<file path="src/rtl/mem_access_pkg.sv">
// Shared definitions for the MEM stage: opcodes, run-state encoding and FSM states.
package mem_access_pkg;

  localparam logic [4:0] OpLoad   = 5'b10000;
  localparam logic [4:0] OpLoadB  = 5'b10001;
  localparam logic [4:0] OpStore  = 5'b10010;
  localparam logic [4:0] OpStoreB = 5'b10011;

  localparam logic Exec = 1'b1;

  typedef enum logic {StIdle, StWait} mem_state_e;

  function automatic logic is_mem_op(input logic [4:0] op);
    return (op == OpLoad) || (op == OpLoadB) || (op == OpStore) || (op == OpStoreB);
  endfunction

  function automatic logic is_byte_op(input logic [4:0] op);
    return (op == OpLoadB) || (op == OpStoreB);
  endfunction

endpackage

</file>
<file path="src/rtl/mem_access_if.sv">
// Data-memory bus between the MEM stage (master) and the memory (slave).
interface mem_access_if #(
  parameter int unsigned DW = 16,
  parameter int unsigned AW = 16
);
  logic            d_req;
  logic [AW-1:0]   d_addr;
  logic [DW-1:0]   d_dataout;
  logic            d_we;
  logic [DW/8-1:0] d_be;
  logic [DW-1:0]   d_datain;
  logic            d_ack;

  modport master (
    output d_req, d_addr, d_dataout, d_we, d_be,
    input  d_datain, d_ack
  );

  modport slave (
    input  d_req, d_addr, d_dataout, d_we, d_be,
    output d_datain, d_ack
  );
endinterface

</file>
<file path="src/rtl/mem_lane_align.sv">
// Byte-lane steering: byte enables, store-data replication and load-byte extraction.
module mem_lane_align #(
  parameter int unsigned DW = 16
) (
  input  logic [$clog2(DW/8)-1:0] lane,
  input  logic                    byte_op,
  input  logic [DW-1:0]           st_data,
  input  logic [DW-1:0]           ld_data,
  output logic [DW/8-1:0]         be,
  output logic [DW-1:0]           wdata,
  output logic [DW-1:0]           ld_byte
);
  localparam int unsigned NB = DW / 8;

  always_comb begin
    be      = '1;
    wdata   = st_data;
    ld_byte = '0;
    if (byte_op) begin
      be       = '0;
      be[lane] = 1'b1;
      wdata    = {NB{st_data[7:0]}};
    end
    ld_byte[7:0] = ld_data[8*lane +: 8];
  end
endmodule

</file>
<file path="src/rtl/mem_access.sv">
// MEM pipeline stage: issues data-memory accesses, stalls upstream until ack or timeout.
module mem_access
  import mem_access_pkg::*;
#(
  parameter int unsigned DW       = 16,
  parameter int unsigned AW       = 16,
  parameter int unsigned MAX_WAIT = 15
) (
  input  logic          clock,
  input  logic          reset,
  input  logic          state,
  input  logic [15:0]   mem_ir,
  input  logic [AW-1:0] reg_C,
  input  logic          dw,
  input  logic [DW-1:0] smdr1,
  mem_access_if.master  bus,
  output logic          stall,
  output logic [15:0]   wb_ir,
  output logic [DW-1:0] reg_C1,
  output logic          mem_err
);
  localparam int unsigned NB = DW / 8;
  localparam int unsigned LW = $clog2(NB);

  mem_state_e fsm_q, fsm_d;

  logic [7:0]    wait_cnt_q, wait_cnt_d;
  logic          req_q, req_d;
  logic [AW-1:0] addr_q, addr_d;
  logic [DW-1:0] dout_q, dout_d;
  logic          we_q, we_d;
  logic [NB-1:0] be_q, be_d;
  logic [15:0]   wb_ir_q, wb_ir_d;
  logic [DW-1:0] reg_c1_q, reg_c1_d;
  logic          err_q, err_d;

  logic [4:0]    op;
  logic          mem_op, decide, timeout;
  logic [DW-1:0] reg_c_ext, lane_wdata, lane_ld_byte;
  logic [NB-1:0] lane_be;

  assign op        = mem_ir[15:11];
  assign mem_op    = is_mem_op(op);
  assign decide    = (fsm_q == StIdle) && (state == Exec);
  assign reg_c_ext = DW'(reg_C);
  // Fires on the edge that would bring the counter to MAX_WAIT.
  assign timeout   = (fsm_q == StWait) && !bus.d_ack && (wait_cnt_q == 8'(MAX_WAIT - 1));

  mem_lane_align #(
    .DW(DW)
  ) u_lane (
    .lane    (reg_C[LW-1:0]),
    .byte_op (is_byte_op(op)),
    .st_data (smdr1),
    .ld_data (bus.d_datain),
    .be      (lane_be),
    .wdata   (lane_wdata),
    .ld_byte (lane_ld_byte)
  );

  always_ff @(posedge clock or negedge reset) begin
    if (!reset) fsm_q <= StIdle;
    else        fsm_q <= fsm_d;
  end

  always_comb begin
    fsm_d = fsm_q;
    unique case (fsm_q)
      StIdle:  if (decide && mem_op) fsm_d = StWait;
      StWait:  if (bus.d_ack || timeout) fsm_d = StIdle;
      default: fsm_d = StIdle;
    endcase
  end

  always_comb begin
    stall = 1'b0;
    unique case (fsm_q)
      StIdle:  stall = decide && mem_op;
      StWait:  stall = !bus.d_ack;
      default: stall = 1'b0;
    endcase
  end

  always_comb begin
    wait_cnt_d = wait_cnt_q;
    req_d      = req_q;
    addr_d     = addr_q;
    dout_d     = dout_q;
    we_d       = we_q;
    be_d       = be_q;
    wb_ir_d    = wb_ir_q;
    reg_c1_d   = reg_c1_q;
    err_d      = err_q;
    if (decide) begin
      if (mem_op) begin
        req_d      = 1'b1;
        addr_d     = reg_C;
        we_d       = dw;
        be_d       = lane_be;
        dout_d     = lane_wdata;
        wait_cnt_d = '0;
      end else begin
        wb_ir_d  = mem_ir;
        reg_c1_d = reg_c_ext;
      end
    end else if (fsm_q == StWait) begin
      if (bus.d_ack) begin
        req_d   = 1'b0;
        wb_ir_d = mem_ir;
        if (op == OpLoad)       reg_c1_d = bus.d_datain;
        else if (op == OpLoadB) reg_c1_d = lane_ld_byte;
        else                    reg_c1_d = reg_c_ext;
      end else if (timeout) begin
        err_d    = 1'b1;
        wb_ir_d  = '0;
        reg_c1_d = '0;
        req_d    = 1'b0;
      end else begin
        wait_cnt_d = wait_cnt_q + 8'd1;
      end
    end
  end

  always_ff @(posedge clock or negedge reset) begin
    if (!reset) begin
      wait_cnt_q <= '0;
      req_q      <= 1'b0;
      addr_q     <= '0;
      dout_q     <= '0;
      we_q       <= 1'b0;
      be_q       <= '0;
      wb_ir_q    <= '0;
      reg_c1_q   <= '0;
      err_q      <= 1'b0;
    end else begin
      wait_cnt_q <= wait_cnt_d;
      req_q      <= req_d;
      addr_q     <= addr_d;
      dout_q     <= dout_d;
      we_q       <= we_d;
      be_q       <= be_d;
      wb_ir_q    <= wb_ir_d;
      reg_c1_q   <= reg_c1_d;
      err_q      <= err_d;
    end
  end

  assign bus.d_req     = req_q;
  assign bus.d_addr    = addr_q;
  assign bus.d_dataout = dout_q;
  assign bus.d_we      = we_q;
  assign bus.d_be      = be_q;
  assign wb_ir         = wb_ir_q;
  assign reg_C1        = reg_c1_q;
  assign mem_err       = err_q;
endmodule

</file>
<file path="src/flat_wrapper.sv">
// flat-port wrapper written by rule: the top's interface ports become plain ports
module mem_access_flat import mem_access_pkg::*;
#(
  parameter int unsigned DW       = 16,
  parameter int unsigned AW       = 16,
  parameter int unsigned MAX_WAIT = 15
)
  (clock, reset, state, mem_ir, reg_C, dw, smdr1, stall, wb_ir, reg_C1, mem_err, bus_d_req, bus_d_addr, bus_d_dataout, bus_d_we, bus_d_be, bus_d_datain, bus_d_ack);
  mem_access_if #(.DW(DW), .AW(AW)) bus_i ();
  input  logic clock;
  input  logic reset;
  input  logic state;
  input  logic [15:0] mem_ir;
  input  logic [AW-1:0] reg_C;
  input  logic dw;
  input  logic [DW-1:0] smdr1;
  output logic stall;
  output logic [15:0] wb_ir;
  output logic [DW-1:0] reg_C1;
  output logic mem_err;
  output wire logic [$bits(bus_i.d_req)-1:0] bus_d_req;
  output wire logic [$bits(bus_i.d_addr)-1:0] bus_d_addr;
  output wire logic [$bits(bus_i.d_dataout)-1:0] bus_d_dataout;
  output wire logic [$bits(bus_i.d_we)-1:0] bus_d_we;
  output wire logic [$bits(bus_i.d_be)-1:0] bus_d_be;
  input wire logic [$bits(bus_i.d_datain)-1:0] bus_d_datain;
  input wire logic [$bits(bus_i.d_ack)-1:0] bus_d_ack;
  assign bus_d_req = bus_i.d_req;
  assign bus_d_addr = bus_i.d_addr;
  assign bus_d_dataout = bus_i.d_dataout;
  assign bus_d_we = bus_i.d_we;
  assign bus_d_be = bus_i.d_be;
  assign bus_i.d_datain = bus_d_datain;
  assign bus_i.d_ack = bus_d_ack;
  mem_access #(.DW(DW), .AW(AW), .MAX_WAIT(MAX_WAIT)) u_core (.clock(clock), .reset(reset), .state(state), .mem_ir(mem_ir), .reg_C(reg_C), .dw(dw), .smdr1(smdr1), .bus(bus_i), .stall(stall), .wb_ir(wb_ir), .reg_C1(reg_C1), .mem_err(mem_err));
endmodule
</file>
<file path="config.mk">
export PLATFORM = ihp-sg13g2
export DESIGN_NAME = mem_access_flat
export DESIGN_NICKNAME = d
export VERILOG_FILES = /design/src/rtl/mem_access_pkg.sv /design/src/rtl/mem_access_if.sv /design/src/rtl/mem_lane_align.sv /design/src/rtl/mem_access.sv /design/src/flat_wrapper.sv
export SDC_FILE = /design/constraint.sdc
export NUM_CORES = 1
export LEC_CHECK = 0
export BUFFER_PORTS_ARGS = -buffer_cell sg13g2_buf_2
export CORE_UTILIZATION = 35
export DETAILED_ROUTE_END_ITERATION = 8
export GPL_ROUTABILITY_DRIVEN = 0
export HOLD_SLACK_MARGIN = 0.06
export MAX_ROUTING_LAYER = Metal4
export PLACE_DENSITY = 0.56
export SYNTH_ARGS = -nofsm -noshare
export SYNTH_HDL_FRONTEND = slang
export SYNTH_SLANG_ARGS = --single-unit
</file>
<file path="constraint.sdc">
create_clock -name clock -period 3.6 [get_ports clock]
set_clock_uncertainty 0.15 [all_clocks]
set_input_delay 0.36 -clock clock [delete_from_list [all_inputs] [get_ports clock]]
set_output_delay 0.36 -clock clock [all_outputs]
set_load 0.05 [all_outputs]
</file>
==> impl_metrics.yaml, run 1 <==
layout:
  fin_util_pct: 46.4
  regArea_um2: 3820
  multi_input_area_um2: 2550
  area_growth_pct: 29.4
  fill_cells: 1148
  diodes: 0
  drive_gt1_share_pct: 31.4
  nets: 588
  fin_area_um2: 8760
placed_design:
  pre_cts_ws_ps: 1520
  placed_area_um2: 8000
  portBuffers: 138
  hpwlAfterDp_um: 12200
clocking:
  clkTransAtPathRegs_ps: 30
  clock_path_buffers: 2
  htreeDepth: 4
  clkSinkCount: 78
  cts_resized: 0
  cts_hold_buf: 0
  cts_tree: "done"
  cts_buffers: 17
  clk_latency_ps: 290
  post-cts-setup-buffers: 0
  cts_root_buf: "buf_8"
critical_path:
  r2r_cells: 9
  end_kind: "register"
  worstSetupPathType: "register to register"
  crit_start: "u_core.fsm_q"
  worst-endpoint-required_ps: 3610
  rr_endpoint: "u_core.reg_C1[3]"
  cp_common_cell: "buf_1"
  crit_slowest_cell: "nor4_2"
  reg2reg_from: "u_core.fsm_q"
  worstSetupStartpointType: "register"
  critPathMaxFanout: 8
  max_stage_delay_ps: 250
  r2r_slack_ps: 1750
  crit_arrival_ps: 1860
  path_cells: "buf_1 -> nand2b_2 -> nor4_2 -> a221oi_1 -> buf_1 -> buf_1 -> buf_1 -> a21oi_1 -> a22oi_1"
synthesis:
  yosysWarnings: 1
  synth_top_area_share_pct: 56.4
  avgSynthCellArea_um2: 19.7
  yosysSeqAreaShare_pct: 56.4
  postSynthCellCount: 344
  syn_area_um2: 6770
  synth_seq_cells: 78
  synth_commonest_cells: "78 x dfrbpq_1, 38 x a21oi_1, 36 x mux2_1"
  syn-num-nets: 413
  yosysMostFrequentCell: "dfrbpq_1"
  synthDistinctLibCells: 28
  synthTopCellsByArea: "dfrbpq_1 56%, mux2_1 9.6%, a21oi_1 5.1%, a22oi_1 4.6%, a21o_1 3.4%"
  yosys.area.top_type: "dfrbpq_1"
  ys.flop_type: "dfrbpq_1"
sta:
  rsz0062_at_grt: "no"
  fin_setup_tns_ps: 0
  slew_headroom_pct: 84.9
  setup_viol: 0
  drv_fanout: 1
  fmax_ghz: 0.540
  hold_viol: 0
  slew_viol_final: 0
  fin_crit_ps: 1850
  setup_slack_ps: 1750
  period_share_pct: 51.5
  tightest_slew_ps: 378
routing:
  drc: 0
  drt_iter0_drc: 132
  vias: 3038
  firstDrtPassIters: 4
  drt-total-wl_um: 15000
  post_drt_wl_per_cell_um: 28.9
  via_per_inst: 5.85
  drtAntennaViolNets: 0
die:
  die_area_um2: 30300
  core_area_um2: 18900
  num_tap_cells: 0
  start_util_pct: 35.9
  io_pins: 139
  std_cell_rows: 36
  fp.dieH_um: 174
  die_x_um: 174
run_status:
  violations: "max-fanout violations"
  status: "finished with violations"
min_path:
  worst_hold_path_type: "input port to asynchronous set/reset pin"
grt:
  grt_antenna_before_repair: 0
  grt_pass1_wl_um: 22900
  gr-usage-all-layers_pct: 9.33
  grt_max_degree: 17
  grt-ovfl-total: 0
  grt_pass1_vias: 3363
power:
  p_per_area_nw_per_um2: 337
  p_leak_nw: 684
  ir_drop_v: 0.00418
run:
  drv_cap: 0
==> critical path: cells and delay by family (launching register included) <==
family,cells,cell delay (ps)
buffers and inverters,4,680
and+or+nand+nor,2,360
AOI/OAI and AO/OA,3,350
DFF,1,190
==> how the worst max path moves through the flow <==
stage / end / slack, ps
6_report: u_core.reg_C1[3] / 1750
5_1_grt: u_core.reg_C1[3] / 1550
4_1_cts: u_core.reg_C1[1] / 1740
3_5_place_dp: u_core.reg_C1[3] / 1520
3_3_place_gp: u_core.bus.d_dataout[5] / 1560
2_1_floorplan: u_core.wb_ir[10] / 2210
==> flip-flops by register name (all words and copies together) (netlist names) <==
register / cells
u_core.bus.d_addr: 16
u_core.bus.d_be: 2
u_core.bus.d_dataout: 16
u_core.bus.d_req: 1
u_core.bus.d_we: 1
u_core.fsm_q: 1
u_core.mem_err: 1
u_core.reg_C1: 16
u_core.wait_cnt_q: 8
u_core.wb_ir: 16
==> where the power goes <==
group | internal, mW | switching [mW] | total [mW]
registers | 1.36 | 0.0589 | 1.42
logic | 0.194 | 0.386 | 0.580
clock network | 0.665 | 0.282 | 0.948
total | 2.22 | 0.727 | 2.95
==> through the flow <==
step	std cells	power, mW	hold slack [ps]
after floorplan	344	1.82	122
after global placement	500	2.01	134
after detailed placement	500	2.02	139
after CTS	519	2.98	105
after global routing	519	3.05	98.5
final	519	2.95	118
==> layout by cell type, fill, tap and decap left out, types with 2 or more instances in the layout <==
cell type  count
a21o_1        18
a21oi_1       38
a22oi_1       29
and2_1        17
buf_1         38
buf_16        16
buf_2        139
dfrbpq_1      78
inv_1         19
mux2_1        36
nand2_1        7
nand2b_1      18
nand2b_2       2
nand3_1        5
nor2_1        19
nor2b_1       13
nor3_2         2
nor4_2         2
o21ai_1       10
or2_1          3
xor2_1         4
==> kinds of logic after synthesis <==
kind of cell,count (synthesis),synth area share [%]
AO/OA/AOI/OAI,96,14.7
AND/OR/NAND/NOR,92,12.5
buffers and inverters,38,5.89
multiplexers,36,9.65
flip-flops,78,56.4
XOR/XNOR,4,0.857
==> final cells by class <==
cell class                      count  area share (%)
Clock buffer                       17            8.55
Clock inverter                      2           0.124
Inverter                           17            1.06
Multi-Input combinational cell    228            29.1
Sequential cell                    78            43.6
Timing Repair Buffer              177            17.5
==> metal layers <==
layer	global-route usage, %	part of all wire (%)	vias to the layer above	wire, um
Metal5	-	0	-	0
Metal2	16.3	52	1406	7860
Metal1	-	-	1606	-
Metal4	0.0448	0.97	0	145
Metal3	11.1	47	26	7010
(Power assumes the default switching activity.)
==> run 2: changes to the inputs <==
PLACE_DENSITY = 0.58   (was 0.56)
clock period = 1.5 ns   (was 3.6 ns; I/O delays follow)
==> run 2 against run 1 <==
  * The run still ends with max-fanout violations unresolved
  * Combinational power rose to 2.7 times the previous value
  * Sequential power is 140% higher
  * Cell area increased by 15%
  * Global-route usage grew 0.98 points
  * Count of clock-buffer cells in the layout unchanged
  * Wire length grew 11%
  * Worst setup slack worse by 1700 ps
  * Register-to-register slack lost 1700 ps
  * Critical path type unchanged
  * Critical endpoint is now u_core.reg_C1[10]
==> impl_metrics.yaml, run 2 (same netlist as run 1, synthesis figures left out) <==
run_status:
  status: "finished with violations"
  violations: "max-fanout violations"
routing:
  post_drt_wl_per_cell_um: 27.6
  vias: 3369
  firstDrtPassIters: 4
  drt-total-wl_um: 16700
  drc: 0
  drt_iter0_drc: 151
  via_per_inst: 5.57
  drtAntennaViolNets: 0
sta:
  slew_viol_final: 0
  fin_setup_tns_ps: 0
  tightest_slew_ps: 277
  fin_crit_ps: 1440
  rsz0062_at_grt: "yes"
  fmax_ghz: 0.693
  hold_viol: 0
  period_share_pct: 96.2
  drv_fanout: 1
  setup_viol: 0
  whs_ps: 60.3
  slew_headroom_pct: 89.0
power:
  clkPwrFrac_pct: 31.5
  finalPower_mw: 7.24
  ir_drop_v: 0.00483
  pwr-share-comb_pct: 21.4
  swShare_pct: 24.6
  p_switching_mw: 1.78
  p_leak_nw: 641
  p_per_area_nw_per_um2: 717
  p_int_mw: 5.46
  power_frac_seq_pct: 47.1
die:
  io_pins: 139
  fp.dieH_um: 174
  die_x_um: 174
  die_area_um2: 30300
  core_area_um2: 18900
  start_util_pct: 35.9
  num_tap_cells: 0
  std_cell_rows: 36
layout:
  final_common_cell: "buf_2"
  final_cell_mix: "146 x buf_2, 75 x dfrbpq_1, 66 x dlygate4sd3_1"
  nets: 674
  fill_cells: 1019
  diodes: 0
  drive_gt1_share_pct: 29.9
  stdcell_count: 605
  regArea_um2: 3830
  multi_input_area_um2: 2550
  area_growth_pct: 49.0
grt:
  grt_max_degree: 17
  grt_pass1_vias: 3531
  gr-usage-all-layers_pct: 10.3
  grt_pass1_wl_um: 25000
  grt_antenna_before_repair: 0
  grt-ovfl-total: 0
critical_path:
  setup.worst_path.end: "u_core.reg_C1[10]"
  path_buf_inv: 3
  path_cells: "or4_1 -> nor4_2 -> buf_1 -> a221oi_1 -> buf_2 -> buf_1 -> a21oi_1 -> a22oi_1"
  crit_family: "buffers and inverters"
  worstSetupStartpointType: "register"
  worstSetupPathType: "register to register"
  crit_slowest_cell: "or4_1"
  end_kind: "register"
  max_stage_delay_ps: 220
  r2r_slack_ps: 60
  crit_start: "u_core.wait_cnt_q[6]"
  crit_arrival_ps: 1470
  cp_num_cells: 8
  rr_endpoint: "u_core.reg_C1[10]"
  worst-endpoint-required_ps: 1520
  r2r_cells: 8
  critPathMaxFanout: 8
  cp_common_cell: "buf_1"
  reg2reg_from: "u_core.wait_cnt_q[6]"
clocking:
  cts_root_buf: "buf_8"
  clkTransAtPathRegs_ps: 30
  clk_latency_ps: 290
  clock_path_buffers: 2
  clkSinkCount: 78
  htreeDepth: 4
  cts_tree: "done"
  cts_buffers: 17
run:
  drv_cap: 0
placed_design:
  hpwlAfterDp_um: 12500
  placed_cells: 517
  portBuffers: 138
min_path:
  min_delay_path_depth: 4
  worst_hold_path_type: "input port to register"
## run 2: cell type report
type	count	area share (%)
Sequential cell	78	37.9
Clock buffer	17	7.43
Clock inverter	2	0.108
Inverter	17	0.917
Timing Repair Buffer	263	28.3
Multi-Input combinational cell	228	25.3
## run 2: what timing repair did
item / CTS / global route
endpoints found under the hold margin: 69 / 2
setup buffers: 0 / 3
resized for setup: 0 / 5
setup endpoints to repair: 0 / 3
hold buffers: 65 / 2
## run 2: worst register-to-register path, stage by stage (launching register included)
cell,delay (ps)
dfrbpq_2,190
or4_1,220
nor4_2,150
buf_1,100
a221oi_1,70
buf_2,140
buf_1,140
a21oi_1,100
a22oi_1,70
## run 2: metal layers
| layer | up-vias | global-route usage [%] | routed length, um |
|---|---|---|---|
| Metal1 | 1784 | - | - |
| Metal2 | 1526 | 19.8 | 9320 |
| Metal3 | 59 | 10.9 | 7060 |
| Metal4 | 0 | 0 | 326 |
| Metal5 | - | - | 0 |
## run 2: how the worst min path moves through the flow
stage	startpoint	endpoint
2_1_floorplan	reset	u_core.bus.d_addr[0]
3_3_place_gp	u_core.bus.d_req	u_core.bus.d_req
3_5_place_dp	u_core.reg_C1[14]	u_core.reg_C1[14]
4_1_cts	bus_d_datain[6]	u_core.reg_C1[6]
5_1_grt	bus_d_datain[7]	u_core.reg_C1[7]
6_report	bus_d_ack	u_core.bus.d_req
## run 2: through the flow
| stage | instance area [um^2] | utilization [%] | setup WS (ps) |
|---|---|---|---|
| 2_1_floorplan | 6770 | - | 261 |
| 3_3_place_gp | 8220 | 43.5 | 77.5 |
| 3_5_place_dp | 8220 | 43.5 | 53.9 |
| 4_1_cts | 10000 | 53.2 | 18.6 |
| 5_1_grt | 10100 | 53.5 | 0.779 |
| 6_report | 10100 | 53.5 | 56.3 |
## run 2: power groups by stage
| stage | Sequential, mW | Clock [mW] | Combinational [mW] |
|---|---|---|---|
| finish | 3.41 | 2.28 | 1.55 |
| global route | 3.44 | 2.41 | 1.64 |
| CTS | 3.41 | 2.31 | 1.56 |
| detailed placement | 3.43 | 0 | 1.45 |
| global placement | 3.42 | 0 | 1.44 |
| floorplan | 4.00 | 0 | 0.369 |
==> run 3: changes to the inputs <==
CORE_UTILIZATION = 30   (was 35)
PLACE_DENSITY = 0.51   (was 0.58)
==> run 3 against run 2 <==
  * The run still ends with max-fanout violations unresolved
  * Final cell count decreased by 0.99%
  * Via count fell by 3.3%
  * Sequential power about the same
  * Worst hold slack got worse by 13 ps
  * Non-clock buffer count shrank 6
  * Largest power group unchanged
  * Worst setup slack improved by 35 ps
  * Flip-flop and latch count unchanged
  * Cell area is essentially flat
  * Total power decreased by 0.18%
  * Critical path type is now input port to primary output
  * Die area is 13% higher
==> impl_metrics.yaml, run 3 (same netlist as run 1, synthesis figures left out) <==
sta:
  slew_headroom_pct: 87.8
  fmax_ghz: 0.710
  drv_fanout: 1
  period_share_pct: 93.9
  fin_crit_ps: 1410
  fin_setup_tns_ps: 0
  slew_viol_final: 0
  rsz0062_at_grt: "no"
  hold_viol: 0
  whs_ps: 46.9
  tightest_slew_ps: 307
  setup_viol: 0
critical_path:
  crit_arrival_ps: 1110
  r2r_slack_ps: 100
  reg2reg_from: "u_core.wait_cnt_q[5]"
  r2r_cells: 5
  worst-endpoint-required_ps: 1200
  critPathMaxFanout: 4
  rr_endpoint: "u_core.fsm_q"
  worstSetupStartpointType: "input port"
  worstSetupPathType: "input port to primary output"
  end_kind: "primary output"
routing:
  vias: 3258
  drc: 0
  via_per_inst: 5.44
  drt-total-wl_um: 16800
  post_drt_wl_per_cell_um: 28.1
  drt_iter0_drc: 115
  drtAntennaViolNets: 0
  firstDrtPassIters: 4
power:
  p_per_area_nw_per_um2: 716
  pwr-share-comb_pct: 21.4
  swShare_pct: 24.5
  clkPwrFrac_pct: 31.5
  finalPower_mw: 7.23
  p_int_mw: 5.46
  p_switching_mw: 1.77
  power_frac_seq_pct: 47.1
  ir_drop_v: 0.00422
  p_leak_nw: 839
layout:
  diodes: 0
  drive_gt1_share_pct: 30.2
  final_cell_mix: "143 x buf_2, 76 x dfrbpq_1, 66 x dlygate4sd3_1"
  fill_cells: 1284
  area_growth_pct: 48.9
  final_common_cell: "buf_2"
  nets: 668
min_path:
  whs_endpoint: "u_core.bus.d_req"
  min_delay_path_depth: 4
  worst_hold_path_type: "input port to register"
  min_from: "bus_d_ack"
run_status:
  violations: "max-fanout violations"
  status: "finished with violations"
die:
  die_x_um: 185
  die_area_um2: 34300
  io_pins: 139
  start_util_pct: 30.7
  std_cell_rows: 39
  core_area_um2: 22100
  num_tap_cells: 0
  fp.dieH_um: 185
run:
  drv_cap: 0
grt:
  grt-ovfl-total: 0
  grt_max_degree: 17
  grt_pass1_vias: 3673
  gr-usage-all-layers_pct: 9.31
  grt_antenna_before_repair: 0
  grt_pass1_wl_um: 25700
placed_design:
  hpwlAfterDp_um: 12800
  portBuffers: 138
clocking:
  clkSinkCount: 78
  cts_buffers: 17
  htreeDepth: 4
  cts_root_buf: "buf_8"
  clk_latency_ps: 290
  cts_tree: "done"
  clock_path_buffers: 2
  clkTransAtPathRegs_ps: 30
-- run 3: cell types whose count changed in the layout (fill, tap and decap cells not counted) --
cell | before | now
buf_1 | 43 | 38
buf_2 | 146 | 143
buf_4 | 5 | 4
buf_8 | 4 | 7
dfrbpq_1 | 75 | 76
dfrbpq_2 | 3 | 2
nor2b_1 | 13 | 11
nor2b_2 | 0 | 2
-- run 3: layout make-up --
cell class | instances | area [um^2] | area share, %
Sequential cell | 78 | 3820 | 37.9
Timing Repair Buffer | 257 | 2850 | 28.3
Multi-Input combinational cell | 228 | 2560 | 25.4
Clock buffer | 17 | 749 | 7.43
Inverter | 17 | 92.5 | 0.917
Clock inverter | 2 | 10.9 | 0.108
-- run 3: worst max path at each step --
stage | from | endpoint | cells after the start
after global placement | mem_ir[13] | u_core.wait_cnt_q[6] | 7
after detailed placement | mem_ir[13] | u_core.wait_cnt_q[7] | 7
final | mem_ir[13] | stall | 7
after global routing | mem_ir[13] | stall | 7
after floorplan | u_core.wait_cnt_q[0] | u_core.wb_ir[10] | 6
after CTS | u_core.wait_cnt_q[4] | u_core.bus.d_req | 6
-- run 3: what timing repair did --
| action | CTS | global route |
|---|---|---|
| hold endpoints to repair | 73 | 0 |
| setup buffers | 0 | 2 |
| hold buffers | 67 | 0 |
| setup endpoints to repair | 0 | 11 |
| gates resized for setup | 0 | 6 |
-- run 3: power by group through the flow --
stage / clock, mW / sequential [mW] / combinational [mW]
3_3_place_gp: 0 / 3.42 / 1.44
6_report: 2.28 / 3.40 / 1.55
2_1_floorplan: 0 / 4.00 / 0.369
4_1_cts: 2.33 / 3.41 / 1.56
5_1_grt: 2.43 / 3.44 / 1.64
3_5_place_dp: 0 / 3.42 / 1.45
-- run 3: critical path: stages --
cell           delay, ps
buf_2                 60
nand2b_2             130
nor2_2               100
dlygate4sd3_1        400
nand2_1               70
nand2_1               70
buf_4                130
-- run 3: through the flow --
stage          utilization, %  instances  setup slack [ps]  instance area [um^2]
2_1_floorplan               -        344               261                  6770
3_3_place_gp             37.1        512              64.7                  8200
3_5_place_dp             37.1        512              86.3                  8200
4_1_cts                  45.5        598              45.4                 10100
5_1_grt                  45.7        599              8.21                 10100
6_report                 45.7        599              91.2                 10100
-- run 3: routing by layer --
metal	GRT usage, %	up-vias	wire length, um
Metal4	0	0	94
Metal5	-	-	0
Metal1	-	1772	-
Metal2	16.7	1458	9440
Metal3	10.8	28	7290
